--- src/rtl/parallel_add_pkg.sv ---
// Shared definitions for the parallel add pipeline: mode encoding and the
// per-lane add-with-wrap/saturate arithmetic used by every lane instance.
package parallel_add_pkg;

    localparam logic MODE_WRAP = 1'b0;
    localparam logic MODE_SAT  = 1'b1;

    // Widest lane the helper supports; lanes narrower than this are handled
    // by masking down to the requested width.
    localparam int LANE_MAX_W = 64;

    // Adds incr to a within a width-bit field. The sum keeps one extra bit,
    // so the bit above the field is the carry. In saturate mode a carry clamps
    // the result to all-ones; in wrap mode it is simply dropped.
    function automatic logic [LANE_MAX_W-1:0] lane_add(
        input logic [LANE_MAX_W-1:0] a,
        input logic [LANE_MAX_W-1:0] incr,
        input logic                  sat,
        input int                    width
    );
        logic [LANE_MAX_W-1:0] mask;
        logic [LANE_MAX_W:0]   sum;
        logic                  carry;
        mask  = {LANE_MAX_W{1'b1}} >> (LANE_MAX_W - width);
        sum   = {1'b0, a & mask} + {1'b0, incr & mask};
        carry = |(sum >> width);
        if (sat == MODE_SAT && carry) begin
            lane_add = mask;
        end else begin
            lane_add = sum[LANE_MAX_W-1:0] & mask;
        end
    endfunction

endpackage

--- src/rtl/parallel_add_lane.sv ---
// One lane of the datapath: a WIDTH-bit constant add with wrap or saturate.
// Purely combinational; the pipeline registers live in the top module.
module parallel_add_lane #(
    parameter int          WIDTH = 8,
    parameter int unsigned INCR  = 1
) (
    input  logic [WIDTH-1:0] a,
    input  logic             sat,
    output logic [WIDTH-1:0] y
);
    import parallel_add_pkg::*;

    // The helper masks INCR to WIDTH bits, which gives the truncation of an
    // oversized constant for free.
    localparam logic [LANE_MAX_W-1:0] INCR_EXT = LANE_MAX_W'(INCR);

    // Lane result: widen the operand, add, and keep the low WIDTH bits.
    always_comb begin
        y = WIDTH'(lane_add(LANE_MAX_W'(a), INCR_EXT, sat, WIDTH));
    end

endmodule

--- src/rtl/parallel_add_pipe.sv ---
// Multi-lane "+INCR" datapath behind a STAGES-deep valid/ready pipeline.
// Every stage can advance independently, so bubbles collapse and the block
// holds up to STAGES beats under backpressure without ever overwriting a
// valid stalled stage.
module parallel_add_pipe #(
    parameter int          WIDTH  = 8,
    parameter int          LANES  = 4,
    parameter int          STAGES = 2,
    parameter int unsigned INCR   = 1
) (
    input  logic                   CLK,
    input  logic                   RESET,
    input  logic                   CE,
    input  logic [LANES*WIDTH-1:0] I,
    input  logic                   sat_mode,
    input  logic                   valid_data_in,
    output logic                   ready_data_in,
    output logic [LANES*WIDTH-1:0] O,
    output logic                   valid_data_out,
    input  logic                   ready_data_out
);
    import parallel_add_pkg::*;

    localparam int DW = LANES * WIDTH;

    logic [DW-1:0]     lane_result;
    logic [STAGES-1:0] stage_valid;
    logic [STAGES-1:0] adv;
    logic [DW-1:0]     stage_data [STAGES];

    for (genvar k = 0; k < LANES; k++) begin : g_lane
        parallel_add_lane #(
            .WIDTH (WIDTH),
            .INCR  (INCR)
        ) u_lane (
            .a   (I[k*WIDTH +: WIDTH]),
            .sat (sat_mode),
            .y   (lane_result[k*WIDTH +: WIDTH])
        );
    end

    // A stage may advance when downstream takes the output or when any stage
    // from it to the output is empty; written flat to avoid a bit-serial loop.
    always_comb begin
        adv = '0;
        for (int s = 0; s < STAGES; s++) begin
            adv[s] = ready_data_out |
                     (|(~stage_valid & ({STAGES{1'b1}} << s)));
        end
    end

    // Stage registers: stage 0 captures the lane results, later stages shift
    // forward whenever they are allowed to advance; CE low freezes everything.
    always_ff @(posedge CLK) begin
        if (RESET) begin
            stage_valid <= '0;
            for (int s = 0; s < STAGES; s++) begin
                stage_data[s] <= '0;
            end
        end else if (CE) begin
            if (adv[0]) begin
                stage_valid[0] <= valid_data_in;
                stage_data[0]  <= lane_result;
            end
            for (int s = 1; s < STAGES; s++) begin
                if (adv[s]) begin
                    stage_valid[s] <= stage_valid[s-1];
                    stage_data[s]  <= stage_data[s-1];
                end
            end
        end
    end

    assign ready_data_in  = CE & adv[0];
    assign valid_data_out = CE & stage_valid[STAGES-1];
    assign O              = stage_data[STAGES-1];

endmodule

--- config.mk ---
export PLATFORM = asap7
export DESIGN_NAME = parallel_add_pipe
export DESIGN_NICKNAME = d
export VERILOG_FILES = /design/src/rtl/parallel_add_pkg.sv /design/src/rtl/parallel_add_lane.sv /design/src/rtl/parallel_add_pipe.sv
export SDC_FILE = /design/constraint.sdc
export NUM_CORES = 1
export LEC_CHECK = 0
export ABC_AREA = 1
export BUFFER_PORTS_ARGS = -buffer_cell BUFx3_ASAP7_75t_R
export CAP_MARGIN = 20
export CORE_MARGIN = 3
export CORE_UTILIZATION = 40
export CORNER = TC
export DETAILED_ROUTE_END_ITERATION = 8
export HOLD_SLACK_MARGIN = 5.0
export PLACE_DENSITY = 0.58
export SLEW_MARGIN = 20
export SYNTH_ARGS = -nofsm -noshare
export SYNTH_HDL_FRONTEND = slang
export SYNTH_SLANG_ARGS = --single-unit
--- constraint.sdc ---
# times in ps, capacitances in fF
create_clock -name CLK -period 231 [get_ports CLK]
set_input_delay 34.65 -clock CLK [delete_from_list [all_inputs] [get_ports CLK]]
set_output_delay 34.65 -clock CLK [all_outputs]
set_load 0.5 [all_outputs]
==> impl_metrics.env, run 1 <==
export IMPL_grt_use_m4_pct=2.445
export IMPL_combPwrFrac_pct=17.8
export IMPL_crit_type="register to output port"
export IMPL_cts_tree="built"
export IMPL_timing_hold_ws_ps=8.885
export IMPL_clock_path_buffers=2
export IMPL_synth_cells=399
export IMPL_tightest_slew_ps=82.37
export IMPL_relSlewSlack_pct=74.26
export IMPL_via_per_inst=5.812
export IMPL_clk_latency_ps=62
export IMPL_worst_path_buf_inv=2
export IMPL_final_fill_count=659
export IMPL_cts_sinks=66
export IMPL_synth_most_common_cell="INVx1"
export IMPL_grt_use_m2_pct=9.183
export IMPL_gp_congestion=0.5253
export IMPL_rows=40
export IMPL_numCtsBuffers=9
export IMPL_dp_slack_ps=17.00
export IMPL_yosysSeqAreaShare_pct=38.13
export IMPL_drt_first_pass_iters=3
export IMPL_start_util_pct=41.81
export IMPL_p_total_w=0.0007727
export IMPL_clk_pin_slew_ps=22
export IMPL_critPathLaunchType="register"
export IMPL_synth_area_top_cells="DFFHQNx1 38%, OAI21x1 10%, AO22x1 8.8%, INVx1 6.8%, NAND2x1 6.2%"
export IMPL_die_area_um2=297.0
export IMPL_rsz0062_at_grt="true"
export IMPL_nNetsFinal=501
export IMPL_synth_common_cells="78 x INVx1, 66 x DFFHQNx1, 44 x OAI21x1, 38 x BUFx2, 36 x NAND2x1"
export IMPL_yosys_warnings=1
export IMPL_clockPowerShare_pct=33.8
export IMPL_multi_input_area_um2=24.04
export IMPL_drcViolationCount=0
export IMPL_avgSynthCellArea_um2=0.1265
export IMPL_wire_per_inst_um=1.885
export IMPL_drive_gt1_share_pct=33.97
export IMPL_critPathTopFamily="flip-flops"
export IMPL_status="finished clean"
export IMPL_drv_cap=0
export IMPL_tns_ps=0
export IMPL_ys_ff_latch=66
export IMPL_drt_first_iter_violations=37
export IMPL_busiest_layer="M2"
export IMPL_slowest_delay_ps=55
export IMPL_core_area_um2=120.7
export IMPL_hp_class="input pin to register"
export IMPL_cp_end_kind="output port"
export IMPL_grt_overflow_total=0
export IMPL_fin_util_pct=49.25
export IMPL_synth_cell_types=22
export IMPL_dp_hpwl_um=811.2
export IMPL_numPortBuffers=71
export IMPL_synth_area_leader_cell="DFFHQNx1"
export IMPL_synth_area_um2=50.48
export IMPL_finalSetupViolations=0
export IMPL_ir_drop_mv=6.097
export IMPL_power_switching_w=0.0001991
export IMPL_synth_top_area_share_pct=38.13
export IMPL_ant_nets=0
export IMPL_synthFlopType="DFFHQNx1"
export IMPL_clock_skew_final_ps=3.601
export IMPL_slew_violations=0
export IMPL_async_flop_share_pct=0
export IMPL_vias=3185
export IMPL_grt_pass1_wl_um=1619
export IMPL_synth_fp_nets=437
export IMPL_htree_levels=3
export IMPL_internal_power_w=0.0005736
export IMPL_power_leakage_nw=50.13
export IMPL_grtUsageTotal_pct=4.331
export IMPL_syn2layout_area_growth_pct=17.79
export IMPL_fmax_ghz=4.498
export IMPL_die_w_um=17.23
export IMPL_post_route_worst_setup_slack_ps=8.684
export IMPL_worstPathCellList="OA21x2 -> NOR2x2 -> INVx2 -> BUFx3"
export IMPL_wl_um=1033
export IMPL_antenna_cells=0
export IMPL_swShare_pct=25.76
export IMPL_die_y_um=17.23
export IMPL_seq_area_um2=19.25
export IMPL_period_share_pct=96.24
export IMPL_sequentialPowerShare_pct=48.4
export IMPL_grt_pass1_vias=3147
export IMPL_hold_viol=0
export IMPL_required_ps=196
export IMPL_cpMaxStageDelayCell="DFFHQNx1"
export IMPL_path_max_fanout=2
export IMPL_grt_max_degree=21
export IMPL_pin_count=72
export IMPL_use_m3_pct=6.903
export IMPL_cts_root_buf="BUFx4"
export IMPL_p_per_area_mw_per_mm2=13000
export IMPL_cp_arrival_ps=188
export IMPL_post_route_min_period_ps=222.3
stage by stage:
stage,area (um2),instances
2_1_floorplan,50.48,399
3_3_place_gp,56.02,512
3_5_place_dp,56.02,512
4_1_cts,59.28,546
5_1_grt,59.46,548
6_report,59.46,548
placed cells by master (no fill, tap or decap):
cell | Yosys | layout
BUFx4 | 0 | 9
NOR2x2 | 9 | 9
NOR2x1 | 25 | 25
BUFx10 | 0 | 3
BUFx6f | 6 | 3
DFFHQNx1 | 66 | 66
XOR2x2 | 12 | 12
NAND2x1 | 36 | 36
AO22x1 | 34 | 34
INVx3 | 1 | 1
AOI211x1 | 1 | 1
NAND3x1 | 5 | 5
OA21x2 | 1 | 1
OR2x2 | 4 | 4
AO21x1 | 6 | 6
AND2x2 | 6 | 6
BUFx2 | 38 | 20
OAI21x1 | 44 | 44
NAND2x2 | 9 | 9
INVx2 | 1 | 2
INVx1 | 78 | 77
BUFx3 | 0 | 77
NOR3x1 | 3 | 3
AOI21x1 | 12 | 12
BUFx4f | 0 | 1
AO21x2 | 2 | 2
cell families after synthesis:
kind of cell              count (synthesis)  share of synthesized area, %
buffers and inverters                   124                         14.24
and+or+nand+nor                          97                         20.05
xor gates and xnor gates                 12                         3.813
DFF                                      66                         38.13
AOI/OAI and AO/OA                       100                         23.77
power groups by stage:
stage	combinational, W	sequential [W]	clock [W]
final	0.000138	0.000374	0.000261
after global routing	0.000147	0.000374	0.000277
after CTS	0.000140	0.000374	0.000266
after detailed placement	0.000133	0.000387	0
after global placement	0.000133	0.000387	0
after floorplan	0.0000980	0.000386	0
metal layers:
layer	wire, um	vias to the layer above
M4	104	61
M1	-	1347
M5	103	0
M7	0	-
M2	417	1657
M6	0	0
M3	407	120
final timing paths:
kind                      endpoint  slack (ps)        startpoint  cells after the start
setup reg to reg  stage_data[0][5]           9    stage_valid[1]                      7
hold / removal    stage_data[0][9]           9              I[9]                      4
hold reg to reg   stage_data[0][4]          52  stage_data[0][4]                      1
setup / recovery     ready_data_in           9    stage_valid[1]                      4
worst min-delay path, delay by kind of cell:
kind                   cells  cell delay [ps]
buffers and inverters      1               14
AO/OA/AOI/OAI              2               25
AND/OR/NAND/NOR            1               13
area by class of cell:
cell class | instances | area share [%]
clock buffers | 16 | 3.139
well taps | 80 | 3.923
inverters | 80 | 5.983
flip-flops and latches | 66 | 32.37
repair buffers | 97 | 14.15
multi-input cells | 209 | 40.44
registers in the layout (all words and copies together), names as in the netlist:
signal / cells
stage_data: 64
stage_valid: 2
timing repair:
action                                  in CTS  in global routing
resized for setup                            0                  1
setup buffers                                2                  1
endpoints found under the setup margin       1                  3
pin swaps                                    2                  2
endpoints found under the hold margin       13                  1
hold buffers                                16                  1
(Power assumes the default switching activity.)
==> run 2: changes to the inputs <==
CORE_ASPECT_RATIO = 0.6   (was default)
CORE_UTILIZATION = 55   (was 40)
PLACE_DENSITY = 0.76   (was 0.58)
clock period = 215 ps   (was 231 ps; I/O delays follow)
==> impl_metrics.env, run 2 (synthesis results as in run 1) <==
export IMPL_wl_m3_um=411
export IMPL_nNetsFinal=522
export IMPL_fin_util_pct=70.80
export IMPL_m4_length_um=137
export IMPL_wl_m2_um=424
export IMPL_placed_cells=490
export IMPL_largest_reg_flops=64
export IMPL_place_area_um2=56.07
export IMPL_relSlewSlack_pct=82.70
export IMPL_stdcell_area_um2=61.19
export IMPL_dp_hpwl_um=837.7
export IMPL_stdcell_count=541
export IMPL_cp_end_kind="register"
export IMPL_via_per_inst=6.218
export IMPL_grt_max_degree=18
export IMPL_htree_levels=3
export IMPL_drt_first_iter_violations=31
export IMPL_period_share_pct=102.7
export IMPL_cp_arrival_ps=271
export IMPL_fmax_ghz=4.529
export IMPL_grt_pass1_vias=3153
export IMPL_slew_violations=0
export IMPL_violations="negative setup slack"
export IMPL_gp_congestion=0.5135
export IMPL_clk_pin_slew_ps=23
export IMPL_final_cell_mix="79 x BUFx3, 77 x INVx1, 66 x DFFHQNx1"
export IMPL_power_leakage_nw=54.28
export IMPL_clock_skew_final_ps=3.659
export IMPL_cts_tree="built"
export IMPL_grt_overflow_total=0
export IMPL_start_util_pct=58.40
export IMPL_final_fill_count=436
export IMPL_critPathLaunchType="register"
export IMPL_die_y_um=13.42
export IMPL_ir_drop_mv=3.644
export IMPL_drive_gt1_share_pct=37.42
export IMPL_final_common_cell="BUFx3"
export IMPL_post_route_worst_setup_slack_ps=-5.778
export IMPL_ant_nets=0
export IMPL_required_ps=265
export IMPL_vias=3364
export IMPL_rows=26
export IMPL_grt_pass1_wl_um=1617
export IMPL_tightest_slew_ps=55.35
export IMPL_rsz0062_at_grt="true"
export IMPL_syn2layout_area_growth_pct=21.23
export IMPL_path_max_fanout=5
export IMPL_wire_per_inst_um=1.933
export IMPL_pin_count=72
export IMPL_core_area_um2=86.43
export IMPL_clock_path_buffers=2
export IMPL_post_route_min_period_ps=220.8
export IMPL_hold_viol=0
export IMPL_cts_sinks=66
export IMPL_grtUsageTotal_pct=5.213
export IMPL_top_register="stage_data"
export IMPL_reg_top3="stage_data: 64 flops, stage_valid: 2 flops"
export IMPL_dp_slack_ps=8.277
export IMPL_numCtsBuffers=9
export IMPL_numPortBuffers=71
export IMPL_drcViolationCount=0
export IMPL_wl_um=1046
export IMPL_crit_type="register to register"
export IMPL_drv_cap=0
export IMPL_tns_ps=-71.47
export IMPL_status="complete, but fails checks"
export IMPL_die_w_um=18.37
export IMPL_hp_class="input pin to register"
export IMPL_antenna_cells=0
export IMPL_drt_first_pass_iters=2
export IMPL_cts_root_buf="BUFx4"
export IMPL_finalSetupViolations=25
export IMPL_clk_latency_ps=62
export IMPL_p_per_area_mw_per_mm2=13610
export IMPL_die_area_um2=246.5
run 2: cell types whose count changed in the layout (fill, tap and decap cells not counted), sizes merged:
cell / before / now
INV: 80 / 85
BUF: 113 / 129
run 2: path summary, 6_finish.rpt:
| kind | slack [ps] | cells past startpoint | end | from |
|---|---|---|---|---|
| max | -6 | 7 | stage_data[0][30] | stage_valid[1] |
| min | 8 | 4 | stage_data[0][6] | I[6] |
| max reg2reg | -6 | 7 | stage_data[0][30] | stage_valid[1] |
| min reg2reg | 51 | 1 | stage_data[0][20] | stage_data[0][20] |
run 2: timing repair:
action / in CTS / in global routing
gates resized for setup: 2 / 16
setup buffers: 2 / 6
hold endpoints to repair: 20 / 3
hold buffers: 22 / 3
gates cloned: 0 / 2
pin swaps: 2 / 1
endpoints found under the setup margin: 1 / 33
run 2: area by class of cell:
| type | instances | area [um2] | share of cell area, % |
|---|---|---|---|
| Multi-Input combinational cell | 209 | 24.22 | 39.58 |
| Sequential cell | 66 | 19.25 | 31.45 |
| Timing Repair Buffer | 118 | 10.89 | 17.80 |
| Inverter | 80 | 3.572 | 5.837 |
| Tap cell | 52 | 1.516 | 2.478 |
| Clock buffer | 11 | 1.327 | 2.168 |
| Clock inverter | 5 | 0.4228 | 0.6910 |
run 2: metal layers:
layer,track usage (%),vias to the layer above,part of all wire [%]
M6,0,0,0
M3,8.336,158,39
M2,11.14,1756,41
M1,-,1389,-
M4,3.822,61,13
M7,0,-,0
M5,2.556,0,6.9
run 2: critical path, cell delays in order (launching register included):
cell and delay (ps):
DFFHQNx1 57, OA21x2 30, NOR2x2 14, BUFx3 24
NOR2x2 24, BUFx6f 27, OAI21x1 14, OAI21x1 13
run 2: power by group:
group          internal (W)  switching [W]
combinational     0.0000804      0.0000846
clock              0.000125       0.000141
sequential         0.000392     0.00000911
total              0.000598       0.000235
run 2: per-stage QoR:
step / hold slack [ps] / power (W)
final: 7.931 / 0.0008328
after global routing: 5.277 / 0.0008582
after CTS: 5.193 / 0.0008279
after detailed placement: 51.59 / 0.0005648
after global placement: 51.29 / 0.0005634
after floorplan: 39.34 / 0.0005203
==> run 3: changes to the inputs <==
CTS_BUF_LIST = BUFx8_ASAP7_75t_R   (was default)
clock period = 250 ps   (was 215 ps; I/O delays follow)
==> impl_metrics.env, run 3 (synthesis results as in run 1) <==
export IMPL_wl_m3_um=380
export IMPL_ant_nets=0
export IMPL_dp_hpwl_um=786.6
export IMPL_cts_sinks=66
export IMPL_hp_class="input pin to register"
export IMPL_wire_per_inst_um=2.010
export IMPL_tns_ps=0
export IMPL_cts_tree="built"
export IMPL_syn2layout_area_growth_pct=13.49
export IMPL_final_common_cell="INVx1"
export IMPL_required_ps=213
export IMPL_core_area_um2=86.43
export IMPL_grt_pass1_vias=3019
export IMPL_clock_path_buffers=2
export IMPL_htree_levels=3
export IMPL_hold_viol=0
export IMPL_drv_cap=0
export IMPL_grtUsageTotal_pct=5.107
export IMPL_p_per_area_mw_per_mm2=13030
export IMPL_finalSetupViolations=0
export IMPL_rsz0062_at_grt="false"
export IMPL_final_fill_count=447
export IMPL_m4_length_um=136
export IMPL_clock_skew_final_ps=2.394
export IMPL_clk_latency_ps=52
export IMPL_antenna_cells=0
export IMPL_numCtsBuffers=9
export IMPL_worst_path_buf_inv=2
export IMPL_rows=26
export IMPL_wl_um=1003
export IMPL_cp_end_kind="output port"
export IMPL_fmax_ghz=4.434
export IMPL_reg2reg_setup_slack_ps=35
export IMPL_grt_overflow_total=0
export IMPL_slowest_delay_ps=53
export IMPL_path_max_fanout=3
export IMPL_crit_type="register to output port"
export IMPL_hold_depth=3
export IMPL_critPathLaunchType="register"
export IMPL_reg2reg_from="stage_valid[1]"
export IMPL_post_route_min_period_ps=225.5
export IMPL_slew_violations=0
export IMPL_cp_arrival_ps=188
export IMPL_status="finished clean"
export IMPL_via_per_inst=6.238
export IMPL_power_leakage_nw=48.61
export IMPL_hold_end="stage_data[0][14]"
export IMPL_die_w_um=18.37
export IMPL_grt_pass1_wl_um=1588
export IMPL_cpMaxStageDelayCell="DFFHQNx1"
export IMPL_rr_endpoint="stage_data[0][29]"
export IMPL_vias=3113
export IMPL_tightest_slew_ps=108.2
export IMPL_numPortBuffers=71
export IMPL_drt_first_iter_violations=34
export IMPL_top_register="stage_data"
export IMPL_largest_reg_flops=64
export IMPL_setup_worst_path_start="stage_valid[1]"
export IMPL_drive_gt1_share_pct=30.20
export IMPL_worstPathCellList="OA21x2 -> NOR2x2 -> INVx1 -> BUFx3"
export IMPL_drcViolationCount=0
export IMPL_start_util_pct=58.40
export IMPL_reg2reg_depth=6
export IMPL_drt_first_pass_iters=3
export IMPL_critPathTopFamily="flip-flops"
export IMPL_grt_max_degree=35
export IMPL_cts_root_buf="BUFx8"
export IMPL_final_cell_mix="80 x INVx1, 75 x BUFx3, 66 x DFFHQNx1"
export IMPL_pin_count=72
export IMPL_gp_congestion=0.5048
export IMPL_hold_start="I[14]"
export IMPL_wl_m2_um=413
export IMPL_relSlewSlack_pct=66.18
export IMPL_p_total_w=0.0007463
export IMPL_clk_pin_slew_ps=15
export IMPL_reg_top3="stage_data: 64 flops, stage_valid: 2 flops"
export IMPL_period_share_pct=90.21
export IMPL_die_y_um=13.42
export IMPL_die_area_um2=246.5
export IMPL_nNetsFinal=480
export IMPL_ir_drop_mv=3.439
[run 3: cell count changes in the layout (fill, tap and decap cells not counted), moves of 4 or more]
cell | before | now
BUFx3 | 79 | 75
BUFx8 | 0 | 12
BUFx4 | 9 | 0
BUFx2 | 25 | 1
BUFx6f | 13 | 0
INVx3 | 5 | 1
[run 3: worst reg2reg max path: stages (launching register included)]
cell,delay (ps)
DFFHQNx1,53
OA21x2,34
NOR2x2,20
NAND2x2,14
INVx3,39
NAND2x1,24
NAND2x1,18
[run 3: per-stage QoR]
stage | hold WS (ps) | instance area [um2] | setup slack [ps] | instances | utilization (%)
finish | 9.177 | 57.28 | 24.46 | 499 | 66.28
CTS | 7.833 | 57.28 | 21.99 | 499 | 66.28
detailed placement | 52.01 | 54.91 | 33.28 | 482 | 63.53
global placement | 51.61 | 54.91 | 38.55 | 482 | 63.53
global route | 7.482 | 57.28 | 16.09 | 499 | 66.28
floorplan | 44.59 | 50.48 | 53.59 | 399 | -
[run 3: worst max path at each step]
stage	end	slack (ps)	depth (start not counted)
2_1_floorplan	stage_data[0][13]	54	7
3_3_place_gp	stage_data[0][29]	39	6
3_5_place_dp	stage_data[0][29]	33	6
4_1_cts	ready_data_in	22	4
5_1_grt	ready_data_in	16	4
6_report	ready_data_in	24	4
[run 3: power by group]
part / internal (W) / total, W / leakage, nW / switching (W)
combinational: 0.0000536 / 0.000121 / 30.8 / 0.0000673
sequential: 0.000341 / 0.000349 / 14.8 / 0.00000777
clock: 0.000165 / 0.000277 / 3.02 / 0.000112
total: 0.000559 / 0.000746 / 48.6 / 0.000187
[run 3: routing by layer]
layer	vias up	global-route usage (%)	part of all wire [%]
M1	1305	-	-
M2	1599	11.01	41
M3	161	8.031	38
M4	48	3.900	14
M5	0	2.392	7.2
M6	0	0	0
M7	-	0	0
[run 3: layout make-up]
type                       instances  area, um2  area share (%)
sequential                        66      19.25           33.60
timing repair buffer              76      6.634           11.58
multi-input combinational        209      24.04           41.97
tap                               52      1.516           2.647
inverter                          80      3.543           6.185
clock inverter                     4     0.2041          0.3563
clock buffer                      12      2.100           3.665
[run 3: what timing repair did]
item                                   in CTS  in global routing
endpoints found under the hold margin       1                  0
gates resized for setup                     0                  0
hold buffers                                1                  0
setup buffers                               0                  0
